`config.mk`:
```
export PLATFORM = ihp-sg13g2
export DESIGN_NAME = key_input_unit
export DESIGN_NICKNAME = d
export VERILOG_FILES = /design/src/rtl/hw_pkg.sv /design/src/rtl/debounce_cell.sv /design/src/rtl/key_input_unit.sv
export SDC_FILE = /design/constraint.sdc
export NUM_CORES = 1
export LEC_CHECK = 0
export ABC_AREA = 0
export BUFFER_PORTS_ARGS = -buffer_cell sg13g2_buf_2
export CAP_MARGIN = 30
export CORE_MARGIN = 20
export CORE_UTILIZATION = 62
export DETAILED_ROUTE_END_ITERATION = 8
export HOLD_SLACK_MARGIN = 0.12
export PLACE_DENSITY = 0.83
export SETUP_SLACK_MARGIN = 0.5
export SLEW_MARGIN = 40
export SYNTH_ARGS = -nofsm -noshare
export SYNTH_HDL_FRONTEND = slang
export SYNTH_HIERARCHICAL = 1
export SYNTH_SLANG_ARGS = --single-unit
```
`constraint.sdc`:
```
create_clock -name clk -period 1.4 [get_ports clk]
set_input_delay 0.28 -clock clk [delete_from_list [all_inputs] [get_ports clk]]
set_output_delay 0.28 -clock clk [all_outputs]
set_load 0.05 [all_outputs]
```
`src/rtl/hw_pkg.sv`:
```
// Shared constants for the Hack Computer I/O front-end:
// keyboard codes and the default debounce count.
package hw_pkg;

  localparam int DEBOUNCE_DEFAULT = 500000;

  localparam logic [15:0] KEY_NEWLINE = 16'd128;
  localparam logic [15:0] KEY_LEFT    = 16'd130;
  localparam logic [15:0] KEY_RIGHT   = 16'd132;

  // Button index to Hack key code; unmapped buttons give 0.
  function automatic logic [15:0] key_code(input int idx);
    logic [15:0] code;
    case (idx)
      0:       code = KEY_LEFT;
      1:       code = KEY_RIGHT;
      2:       code = KEY_NEWLINE;
      default: code = 16'd0;
    endcase
    return code;
  endfunction

endpackage

```
`src/rtl/debounce_cell.sv`:
```
// Single-bit 2-flop synchroniser followed by a
// stable-count debouncer.
module debounce_cell
  import hw_pkg::*;
#(
  parameter int DEBOUNCE_CYCLES = DEBOUNCE_DEFAULT
) (
  input  logic clk,
  input  logic reset,
  input  logic raw_i,
  output logic level_o
);

  localparam int CW = $clog2(DEBOUNCE_CYCLES) + 1;
  localparam logic [CW-1:0] CMAX = CW'(DEBOUNCE_CYCLES - 1);

  logic          s1_q;
  logic          s2_q;
  logic          stable_q;
  logic          stable_d;
  logic [CW-1:0] cnt_q;
  logic [CW-1:0] cnt_d;

  // Count consecutive mismatches; accept the new level at the limit.
  always_comb begin
    stable_d = stable_q;
    cnt_d    = '0;
    if (s2_q != stable_q) begin
      if (cnt_q == CMAX) begin
        stable_d = s2_q;
      end else begin
        cnt_d = cnt_q + 1'b1;
      end
    end
  end

  // Synchroniser, stable level and counter registers.
  always_ff @(posedge clk) begin
    if (!reset) begin
      s1_q     <= 1'b0;
      s2_q     <= 1'b0;
      stable_q <= 1'b0;
      cnt_q    <= '0;
    end else begin
      s1_q     <= raw_i;
      s2_q     <= s1_q;
      stable_q <= stable_d;
      cnt_q    <= cnt_d;
    end
  end

  assign level_o = stable_q;

endmodule

```
`src/rtl/key_input_unit.sv`:
```
// Conditions DE0 buttons and switches: debounce, press
// pulses and the Hack keyboard word.
module key_input_unit
  import hw_pkg::*;
#(
  parameter int DEBOUNCE_CYCLES = DEBOUNCE_DEFAULT,
  parameter int N_BTN           = 3,
  parameter int N_SW            = 10,
  parameter bit BTN_ACTIVE_LOW  = 1'b1
) (
  input  logic             clk,
  input  logic             reset,
  input  logic [N_BTN-1:0] btn,
  input  logic [N_SW-1:0]  sw,
  output logic [N_BTN-1:0] btn_level,
  output logic [N_BTN-1:0] btn_press,
  output logic [N_SW-1:0]  sw_level,
  output logic [15:0]      kbd_data
);

  logic [N_BTN-1:0] btn_raw;
  logic [N_BTN-1:0] prev_q;
  logic [N_BTN-1:0] prev_d;

  assign btn_raw = BTN_ACTIVE_LOW ? ~btn : btn;

  for (genvar b = 0; b < N_BTN; b++) begin : g_btn
    debounce_cell #(
      .DEBOUNCE_CYCLES(DEBOUNCE_CYCLES)
    ) u_cell (
      .clk    (clk),
      .reset  (reset),
      .raw_i  (btn_raw[b]),
      .level_o(btn_level[b])
    );
  end

  for (genvar s = 0; s < N_SW; s++) begin : g_sw
    debounce_cell #(
      .DEBOUNCE_CYCLES(DEBOUNCE_CYCLES)
    ) u_cell (
      .clk    (clk),
      .reset  (reset),
      .raw_i  (sw[s]),
      .level_o(sw_level[s])
    );
  end

  assign prev_d    = btn_level;
  assign btn_press = btn_level & ~prev_q;

  // Previous debounced button level for rising-edge detection.
  always_ff @(posedge clk) begin
    if (!reset) begin
      prev_q <= '0;
    end else begin
      prev_q <= prev_d;
    end
  end

  // Priority encode held buttons; lowest index wins.
  always_comb begin
    kbd_data = 16'd0;
    for (int i = N_BTN - 1; i >= 0; i--) begin
      if (btn_level[i]) begin
        kbd_data = key_code(i);
      end
    end
  end

endmodule

```
# --- Yosys cells after proc, flatten, opt, wreduce, memory -nomap -nowiden ---
# Cells that the tools add are included.
word_totals:
  word_cells: 138
  inputBits: 15
  output_inout_bits: 32
  reg_bits: 302
op_classes:
  n_reduce_logical: 26
  bitwise: 17
  n_addsub: 13
  n_mux: 3
  eq_ne: 26
op_table:
  columns: ["cell", "count"]
  rows:
  - ["20-bit by 1-bit adder with 20-bit output (second input constant)", 13]
  - ["20-bit by 19-bit == test with 1-bit output (second input constant)", 13]
  - ["3-bit OR reduction", 13]
  - ["16-bit 2-to-1 mux", 2]
  - ["2-bit AND reduction", 13]
  - ["1-bit inverter", 14]
  - ["1-bit != test", 13]
  - ["8-bit 2-to-1 mux", 1]
  - ["3-bit inverter", 2]
  - ["3-bit AND", 1]

# --- Longest topological paths before layout ---
# Gate-level depths: netlist of run 1.
logic_depth:
  ltp_word: 3
  ltp_mapped: 5

# --- By module ---
# The synthesis of run 1 kept the hierarchy.
by_module_without_submodules:
  columns: ["module", "cells_per_inst", "instances", "area_each_um2"]
  rows:
  - ["debounce_cell", 118, 13, 2135.5]
  - ["key_input_unit", 30, 1, 355.6]

# --- Worst setup path after synthesis of run 1 ---
# No wires, ideal clock.
synth_timing:
  kind: "register -> register"
  startpoint: "register g_btn[0].u_cell.cnt_q[1]"
  endpoint: "register g_btn[0].u_cell.cnt_q[17]"
  stages_incl_launch_ff: 5
  setup_ns: 0.139
  slack_ns: 0.240
  n_path_buf: 0
  arrival_ns: 1.022
  path_cell_list: "dfrbpq_1 nand4_1 nor4_2 mux2_1 nor4_1"
synth_between:
  elab_chain_cells: 2
synth_lines:
  columns: ["item", "line_no", "source"]
  rows:
  - ["start: declaration", "debounce_cell.sv:21", "logic [CW-1:0] cnt_q;"]
  - ["start signal: assignment", "debounce_cell.sv:48", "cnt_q <= cnt_d;"]
  - ["branches (longest 2 deep; another with 20-bit by 1-bit adder with 20-bit output)", null, null]
# Parallel ways; which one is timed is not known.
# A chain may end at the register's enable or synchronous reset.

# --- Final worst setup path of run 1 ---
layout_timing:
  startpoint: "register g_btn[0].u_cell.cnt_q[14]"
  endpoint: "register g_btn[0].u_cell.cnt_q[18]"
# Same word-level chain as after synthesis.

==> results.cfg, run 1 <==
[route]
drc_errors = 0
ant_nets = 0
vias = 18700
via_per_inst = 7.43
routed-wl-metal3_um = 33300
wl_per_cell_um = 41.0
metal4_wirelength_um = 21500
drt-metal2-wl_um = 48100
drt_first_iter_violations = 2673
first_pass_iters = 5
wirelength_um = 103000

[critical_path]
crit_type = register to register
critical_path_arrival_ps = 1650
reg2reg_to = g_btn[0].u_cell/cnt_q[18]$_SDFF_PP0_
cp_max_fo = 3
endpoint_kind = register
start_kind = register
reg2reg_depth = 7
r2r_start = g_btn[0].u_cell/cnt_q[14]$_SDFF_PP0_
path_cells = nand4_1 -> buf_2 -> nor4_2 -> buf_1 -> buf_2 -> mux2_1 -> nor4_2
crit_path_max_incr_delay_ps = 250
slowest_stage = nor4_2
worst_ep_required_time_ps = 1570
startpoint = g_btn[0].u_cell/cnt_q[14]$_SDFF_PP0_
r2r_slack_ps = -80

[die]
pin_count = 47
start_util_pct = 63.6
placementRows = 55
tap_cells = 0
dieWidth_um = 253
fp.coreArea_sq_um = 44200
dieArea_sq_um = 64000
die_h_um = 253

[min_path]
hp-start = btn[0]
whs_path_depth = 3
worstHoldPathType = primary input to register
whs_endpoint = g_btn[0].u_cell/s1_q$_SDFF_PN0_

[clocking]
cts_root_buf = buf_8
clkSlewWorstSetupHoldPaths_ps = 30
cts_sinks = 302
cts_tree = built
cts_buffer_depth = 3
clk_latency_ps = 320
htree_num_levels = 3
numCtsBuffers = 47

[timing]
tightest_slew_ps = 300
final.period_utilization_pct = 106
relSlewSlack_pct = 88.0
fin_crit_ps = 1480
slew_viol_final = 0
skew_ps = 17.1
hold_viol_final = 0
layout_setup_ws_ps = -80.2
rsz0062_at_grt = yes
fmax_ghz = 0.676
drv_fanout = 0
setup_viol = 7

[status]
outcome = finished, violations left
violations = negative setup slack

[synthesis]
synthSimpleGateAreaFrac_pct = 26.4
synth_mux_area_share_pct = 3.36
synth_comb_area_leader = simple AND/OR/NAND/NOR gates
syn_inst = 1564
synth_compound_area_share_pct = 0.419
ys_warn_count = 16
avgSynthCellArea_sq_um = 18.0
synth-seq-area-share_pct = 52.6
syn_area_sq_um = 28100
synth_cell_types = 25
ys_ff_latch = 302
synthXorXnorAreaFrac_pct = 11.4

[placement]
io_buffers = 33
post-place-ws_ps = 68.7
dp_hpwl_um = 31100
gp_congestion = 0.490
placed_cells = 1944

[pwr]
finalPower_mw = 19.7
peakVddDrop_uv = 7890
pwr_density_cell_nw_per_um2 = 463
p_leak_nw = 579

[finish]
finalNonFillerCells = 2512
n_fill_cell = 581
syn2layout_area_growth_pct = 51.4
drive_above_1_share_pct = 36.4
n_antenna_cell = 0
nets = 2526

[global_routing]
grt_max_degree = 9
grtUsageTotal_pct = 14.2
grt_overflow = 0
grt_pass1_wl_um = 108000
grt_pass1_vias = 14900
antenna_found_initial = 0

[flow_run]
cap_violations = 0
## cells in the mapped netlist
cell | n | area share (%)
tiehi | 14 | 0.36
and2_1 | 68 | 2.2
nor3_1 | 260 | 8.4
buf_4 | 13 | 0.67
and3_1 | 13 | 0.59
dfrbpq_1 | 302 | 53
xnor2_1 | 182 | 9.4
nor2_1 | 78 | 2.0
tielo | 1 | 0.026
mux2_1 | 52 | 3.4
and4_1 | 13 | 0.67
nor2b_1 | 4 | 0.13
or3_1 | 1 | 0.045
buf_8 | 13 | 1.1
nor4_1 | 130 | 5.0
nand3_1 | 52 | 1.7
xor2_1 | 39 | 2.0
inv_1 | 94 | 1.8
buf_1 | 53 | 1.4
nor2_2 | 13 | 0.50
a21oi_1 | 13 | 0.42
nand4_1 | 65 | 2.5
nor4_2 | 13 | 1.0
buf_2 | 13 | 0.42
nand2_1 | 65 | 1.7
## what timing repair did
item / CTS / global route
setup buffers: 295 / 213
setup endpoints to repair: 291 / 292
hold endpoints to repair: 9 / 1
resized for setup: 596 / 237
hold buffers: 9 / 1
pin swaps: 224 / 170
## worst max-delay path: cells and delay by family (launching register included)
kind / cells / cell delay [ps]
simple gates: 3 / 570
mux: 1 / 170
buf+inv: 3 / 380
flops: 1 / 220
## routing by layer
metal / part of all wire [%] / vias up / GRT usage, %
Metal1: - / 7275 / -
Metal2: 47 / 9000 / 41.2
Metal5: 0.17 / - / 0
Metal4: 21 / 38 / 2.64
Metal3: 32 / 2359 / 16.0
## kinds of logic after synthesis
kind of cell	count (synthesis)
simple gates	775
flops	302
xor+xnor	221
buf+inv	186
mux	52
other cells	15
compound gates	13
## cell type report
| class | count | area (sq um) | share of cell area [%] |
|---|---|---|---|
| multi-input cells | 1061 | 14700 | 34.5 |
| clock buffers | 49 | 2030 | 4.76 |
| tie cells | 315 | 2290 | 5.37 |
| inverters | 94 | 512 | 1.20 |
| repair buffers | 690 | 7870 | 18.5 |
| clock inverters | 1 | 7.26 | 0.0170 |
| flip-flops and latches | 302 | 15200 | 35.7 |
## metrics by stage
stage / utilization (%) / TNS [ps] / hold WS (ps) / cell area [sq um]
finish: 96.3 / -227 / 175 / 42600
CTS: 88.6 / 0 / 123 / 39200
floorplan: - / 0 / 249 / 31100
global placement: 70.7 / 0 / 250 / 31300
global route: 96.3 / -256 / 164 / 42600
detailed placement: 70.7 / 0 / 251 / 31300
## registers in the layout (all words and copies together) (netlist names)
signal                cells
g_sw.u_cell/cnt_q       200
g_btn.u_cell/s1_q         3
g_btn.u_cell/cnt_q       60
g_sw.u_cell/level_o      10
prev_q                    3
g_btn.u_cell/level_o      3
g_btn.u_cell/s2_q         3
g_sw.u_cell/s2_q         10
g_sw.u_cell/s1_q         10
## how the worst max path moves through the flow
stage / to / slack [ps]
after floorplan: g_btn[0].u_cell/cnt_q[17]$_SDFF_PP0_ / 290
after global placement: g_sw[8].u_cell/cnt_q[17]$_SDFF_PP0_ / 130
after detailed placement: g_sw[8].u_cell/cnt_q[17]$_SDFF_PP0_ / 70
after CTS: g_sw[1].u_cell/level_o$_SDFFE_PN0P_ / 270
after global routing: g_sw[1].u_cell/level_o$_SDFFE_PN0P_ / -50
final: g_btn[0].u_cell/cnt_q[18]$_SDFF_PP0_ / -80
## cells in the final DEF, fill, tap and decap left out, drive strengths merged
master and count:
a21oi 13, and2 68, and3 13, and4 13, buf 729, dfrbpq 302, dlygate4sd3 10, inv 95
mux2 52, nand2 65, nand3 52, nand4 65, nor2 91, nor2b 4, nor3 260, nor4 143
or3 1, tiehi 302, tielo 13, xnor2 182, xor2 39
## power by group
part | switching, mW | internal (mW)
Clock | 2.87 | 4.62
Combinational | 0.340 | 0.0880
Sequential | 0.0191 | 11.8
Total | 3.23 | 16.5
Note: power is estimated with default switching activity, not from simulation.
==> run 2: changes to the inputs <==
--- a/config.mk
+++ b/config.mk
@@ -8,6 +8,7 @@
 export ABC_AREA = 0
 export BUFFER_PORTS_ARGS = -buffer_cell sg13g2_buf_2
 export CAP_MARGIN = 30
+export CORE_ASPECT_RATIO = 1.75
 export CORE_MARGIN = 20
 export CORE_UTILIZATION = 62
 export DETAILED_ROUTE_END_ITERATION = 8
==> run 2 against run 1 <==
Effect of this change: the flow still finishes with violations (negative setup slack); total power down 0.25%; utilization down 0.31 points; clock skew up 0.66 ps; die area up 1.0%; maximum frequency up 1.9%; largest power group unchanged; highest routed layer unchanged.
==> results.cfg, run 2 (synthesis gave the netlist of run 1 again) <==
[die]
die_h_um = 322
pin_count = 47
tap_cells = 0
dieArea_sq_um = 64700
fp.coreArea_sq_um = 44400
placementRows = 73
dieWidth_um = 201
start_util_pct = 63.4

[timing]
setup_viol = 2
drv_fanout = 0
relSlewSlack_pct = 87.2
hold_viol_final = 0
holdWs_ps = 238
slew_viol_final = 0
tightest_slew_ps = 322
fmax_ghz = 0.689
layout_setup_ws_ps = -52.2
fin_crit_ps = 1450
skew_ps = 17.8
rsz0062_at_grt = yes
final.period_utilization_pct = 104

[pwr]
pwr_density_cell_nw_per_um2 = 461
finalPower_mw = 19.7
peakVddDrop_uv = 8360
p_leak_nw = 588

[route]
wl_per_cell_um = 40.0
drc_errors = 0
ant_nets = 0
vias = 18800
wirelength_um = 101000
first_pass_iters = 5
metal4_wirelength_um = 22600
drt-metal2-wl_um = 48400
routed-wl-metal3_um = 30100
highest_layer = Metal5
via_per_inst = 7.42
drt_first_iter_violations = 2495

[finish]
final_cell_mix = buf_1, tiehi, nor3_2
final_common_cell = buf_1
largest_reg_flops = 200
top_regs = g_sw.u_cell/cnt_q (200), g_btn.u_cell/cnt_q (60)
nets = 2543
top_register = g_sw.u_cell/cnt_q
drive_above_1_share_pct = 36.3
finalNonFillerCells = 2529
stdcell_area_sq_um = 42600
syn2layout_area_growth_pct = 51.5
n_antenna_cell = 0

[clocking]
clkSlewWorstSetupHoldPaths_ps = 30
numCtsBuffers = 47
htree_num_levels = 3
cts_root_buf = buf_8
cts_tree = built
cts_buffer_depth = 3
clk_latency_ps = 340
cts_sinks = 302

[global_routing]
grt_overflow = 0
grt_max_degree = 9
antenna_found_initial = 0
grt_pass1_vias = 14900
grtUsageTotal_pct = 14.7
grt_pass1_wl_um = 110000

[critical_path]
start_kind = register
crit_type = register to register
cp_max_fo = 4
worst_ep_required_time_ps = 1600
critical_path_arrival_ps = 1650
endpoint_kind = register

[placement]
io_buffers = 33
placed_cells = 1957
dp_hpwl_um = 32400
post-place-ws_ps = 35.4
gp_congestion = 0.505
place_area_sq_um = 31300

[status]
violations = negative setup slack
outcome = finished, violations left

[flow_run]
cap_violations = 0

[min_path]
worstHoldPathType = primary input to register
run 2: final timing paths:
kind	start	to	slack, ps	cells past startpoint
min reg2reg	g_sw[8].u_cell/s1_q$_SDFF_PN0_	g_sw[8].u_cell/s2_q$_SDFF_PN0_	270	1
max	g_sw[1].u_cell/cnt_q[15]$_SDFF_PP0_	g_sw[1].u_cell/cnt_q[16]$_SDFF_PP0_	-50	6
max reg2reg	g_sw[1].u_cell/cnt_q[15]$_SDFF_PP0_	g_sw[1].u_cell/cnt_q[16]$_SDFF_PP0_	-50	6
min	reset	g_sw[3].u_cell/s2_q$_SDFF_PN0_	240	2
run 2: routing by layer:
layer / vias up / GRT usage, %
Metal5: - / 0
Metal4: 27 / 2.44
Metal3: 2417 / 15.1
Metal2: 8993 / 44.5
Metal1: 7332 / -
run 2: cell type report:
type | count | area (sq um)
Timing Repair Buffer | 707 | 8040
Multi-Input combinational cell | 1061 | 14500
Inverter | 94 | 513
Fill cell | 603 | 1790
Tie cell | 315 | 2290
Clock buffer | 49 | 2030
Clock inverter | 1 | 7.26
Sequential cell | 302 | 15200
run 2: timing repair:
item | 4_1_cts | 5_1_grt
hold endpoints to repair | 13 | 0
setup endpoints to repair | 285 | 292
resized for setup | 635 | 205
pin swaps | 238 | 174
hold buffers | 13 | 0
setup buffers | 352 | 157
run 2: report_power, final:
group	switching, mW	total (mW)	internal (mW)
Combinational	0.329	0.417	0.0873
Sequential	0.0179	11.8	11.8
Clock	2.84	7.45	4.62
run 2: metrics by stage:
step           utilization [%]  setup TNS [ps]
2_1_floorplan                -               0
3_3_place_gp              70.7               0
3_5_place_dp              70.7               0
4_1_cts                   89.7               0
5_1_grt                   96.0            -169
6_report                  96.0           -54.4
run 2: critical path, cell delays in order (launching register included):
cell and delay [ps]:
dfrbpq_2 200, buf_1 80, buf_1 160, nand4_1 270
nor4_1 310, xnor2_1 160, nor3_2 130
==> run 3: changes to the inputs <==
--- a/config.mk
+++ b/config.mk
@@ -8,12 +8,14 @@
 export ABC_AREA = 0
 export BUFFER_PORTS_ARGS = -buffer_cell sg13g2_buf_2
 export CAP_MARGIN = 30
+export CELL_PAD_IN_SITES_DETAIL_PLACEMENT = 1
+export CELL_PAD_IN_SITES_GLOBAL_PLACEMENT = 1
 export CORE_ASPECT_RATIO = 1.75
 export CORE_MARGIN = 20
-export CORE_UTILIZATION = 62
+export CORE_UTILIZATION = 51
 export DETAILED_ROUTE_END_ITERATION = 8
 export HOLD_SLACK_MARGIN = 0.12
-export PLACE_DENSITY = 0.83
+export PLACE_DENSITY_LB_ADDON = 0.1
 export SETUP_SLACK_MARGIN = 0.5
 export SLEW_MARGIN = 40
 export SYNTH_ARGS = -nofsm -noshare
==> run 3 against run 2 <==
Effect of this change: the flow now finishes without violations; global-route usage decreased by 2.3 points; design area down 0.38%; utilization fell by 18 points; critical endpoint is now g_btn[0].u_cell/cnt_q[19]$_SDFF_PP0_.
==> results.cfg, run 3 (synthesis gave the netlist of run 1 again) <==
[timing]
drv_fanout = 0
final.period_utilization_pct = 98.1
skew_ps = 9.13
fin_crit_ps = 1370
relSlewSlack_pct = 88.2
fmax_ghz = 0.728
hold_viol_final = 0
rsz0062_at_grt = yes
tightest_slew_ps = 297
slew_viol_final = 0
setup_viol = 0
layout_setup_ws_ps = 27.1

[placement]
gp_congestion = 0.502
place_area_sq_um = 31400
placed_cells = 1960
post-place-ws_ps = 40.7
dp_hpwl_um = 35100
io_buffers = 33

[critical_path]
crit_type = register to register
cp_max_fo = 4
endpoint_kind = register
start_kind = register
worst_ep_required_time_ps = 1530
critical_path_arrival_ps = 1500

[finish]
stdcell_area_sq_um = 42400
multi_input_area_sq_um = 14600
register_area_sq_um = 15200
final_cell_mix = buf_1, tiehi, nor3_2
n_antenna_cell = 0
largest_reg_flops = 200
drive_above_1_share_pct = 36.5
top_register = g_sw.u_cell/cnt_q
finalNonFillerCells = 2477
final_util_pct = 78.2
syn2layout_area_growth_pct = 50.9
final_common_cell = buf_1
top_regs = g_sw.u_cell/cnt_q (200), g_btn.u_cell/cnt_q (60)
nets = 2491
n_fill_cell = 3027

[route]
wl_per_cell_um = 37.4
vias = 16800
via_per_inst = 6.78
first_pass_iters = 5
ant_nets = 0
wirelength_um = 92700
drc_errors = 0
drt_first_iter_violations = 1592

[die]
tap_cells = 0
dieArea_sq_um = 76300
dieWidth_um = 217
start_util_pct = 51.8
pin_count = 47
placementRows = 81
die_h_um = 351
fp.coreArea_sq_um = 54200

[pwr]
p_leak_nw = 747
peakVddDrop_uv = 13400
finalPower_mw = 20.1
pwr_density_cell_nw_per_um2 = 475

[global_routing]
grtUsageTotal_pct = 12.4
grt_pass1_vias = 14800
grt_pass1_wl_um = 111000
grt_overflow = 0
grt_max_degree = 9
antenna_found_initial = 0

[clocking]
clkSlewWorstSetupHoldPaths_ps = 30
cts_tree = built
numCtsBuffers = 47
htree_num_levels = 3
clk_latency_ps = 280
cts_buffer_depth = 3
cts_root_buf = buf_16
cts_sinks = 302

[flow_run]
cap_violations = 0

[status]
outcome = finished, final reports clean

[min_path]
worstHoldPathType = primary input to register
run 3: changes by cell type in the layout (fill, tap and decap cells not counted), sizes merged:
cell	before	now
dlygate4sd3	13	0
buf	743	704
run 3: layout make-up:
type                    count  area share (%)
flip-flops and latches    302            35.8
multi-input cells        1061            34.3
repair buffers            655            18.0
tie cells                 315            5.39
clock buffers              49            5.24
inverters                  94            1.21
clock inverters             1          0.0171
run 3: per-stage QoR:
stage               hold slack [ps]  TNS (ps)
floorplan                       249         0
global placement                251         0
detailed placement              254         0
CTS                             127         0
global route                    121     -37.7
finish                          164         0
run 3: repair_timing:
item | CTS | global route
hold endpoints to repair | 0 | 0
gates resized for setup | 640 | 193
setup buffers | 306 | 161
hold buffers | 0 | 0
pin swaps | 254 | 154
endpoints found under the setup margin | 289 | 288
run 3: path summary, 6_finish.rpt:
check                                            from                                    to  slack (ps)  cells past startpoint
setup / recovery  g_btn[0].u_cell/cnt_q[3]$_SDFF_PP0_  g_btn[0].u_cell/cnt_q[19]$_SDFF_PP0_          30                      6
hold / removal                                  sw[6]        g_sw[6].u_cell/s1_q$_SDFF_PN0_         160                      2
setup reg to reg  g_btn[0].u_cell/cnt_q[3]$_SDFF_PP0_  g_btn[0].u_cell/cnt_q[19]$_SDFF_PP0_          30                      6
hold reg to reg        g_sw[0].u_cell/s1_q$_SDFF_PN0_        g_sw[0].u_cell/s2_q$_SDFF_PN0_         270                      1
run 3: routing by layer:
layer   wire length, um  global-route usage, %
Metal2            55400                   39.8
Metal3            27200                   12.6
Metal4            10000                  0.729
Metal5                7                      0
run 3: power by group:
part / switching, mW / internal [mW]
clock: 2.88 / 5.10
combinational: 0.305 / 0.0680
sequential: 0.0170 / 11.8
run 3: worst max-delay path, stage by stage (launching register included):
cell      delay (ps)
dfrbpq_2         210
nand4_1          160
buf_2            150
nor4_2           230
buf_2            150
mux2_1           200
nor4_2           130
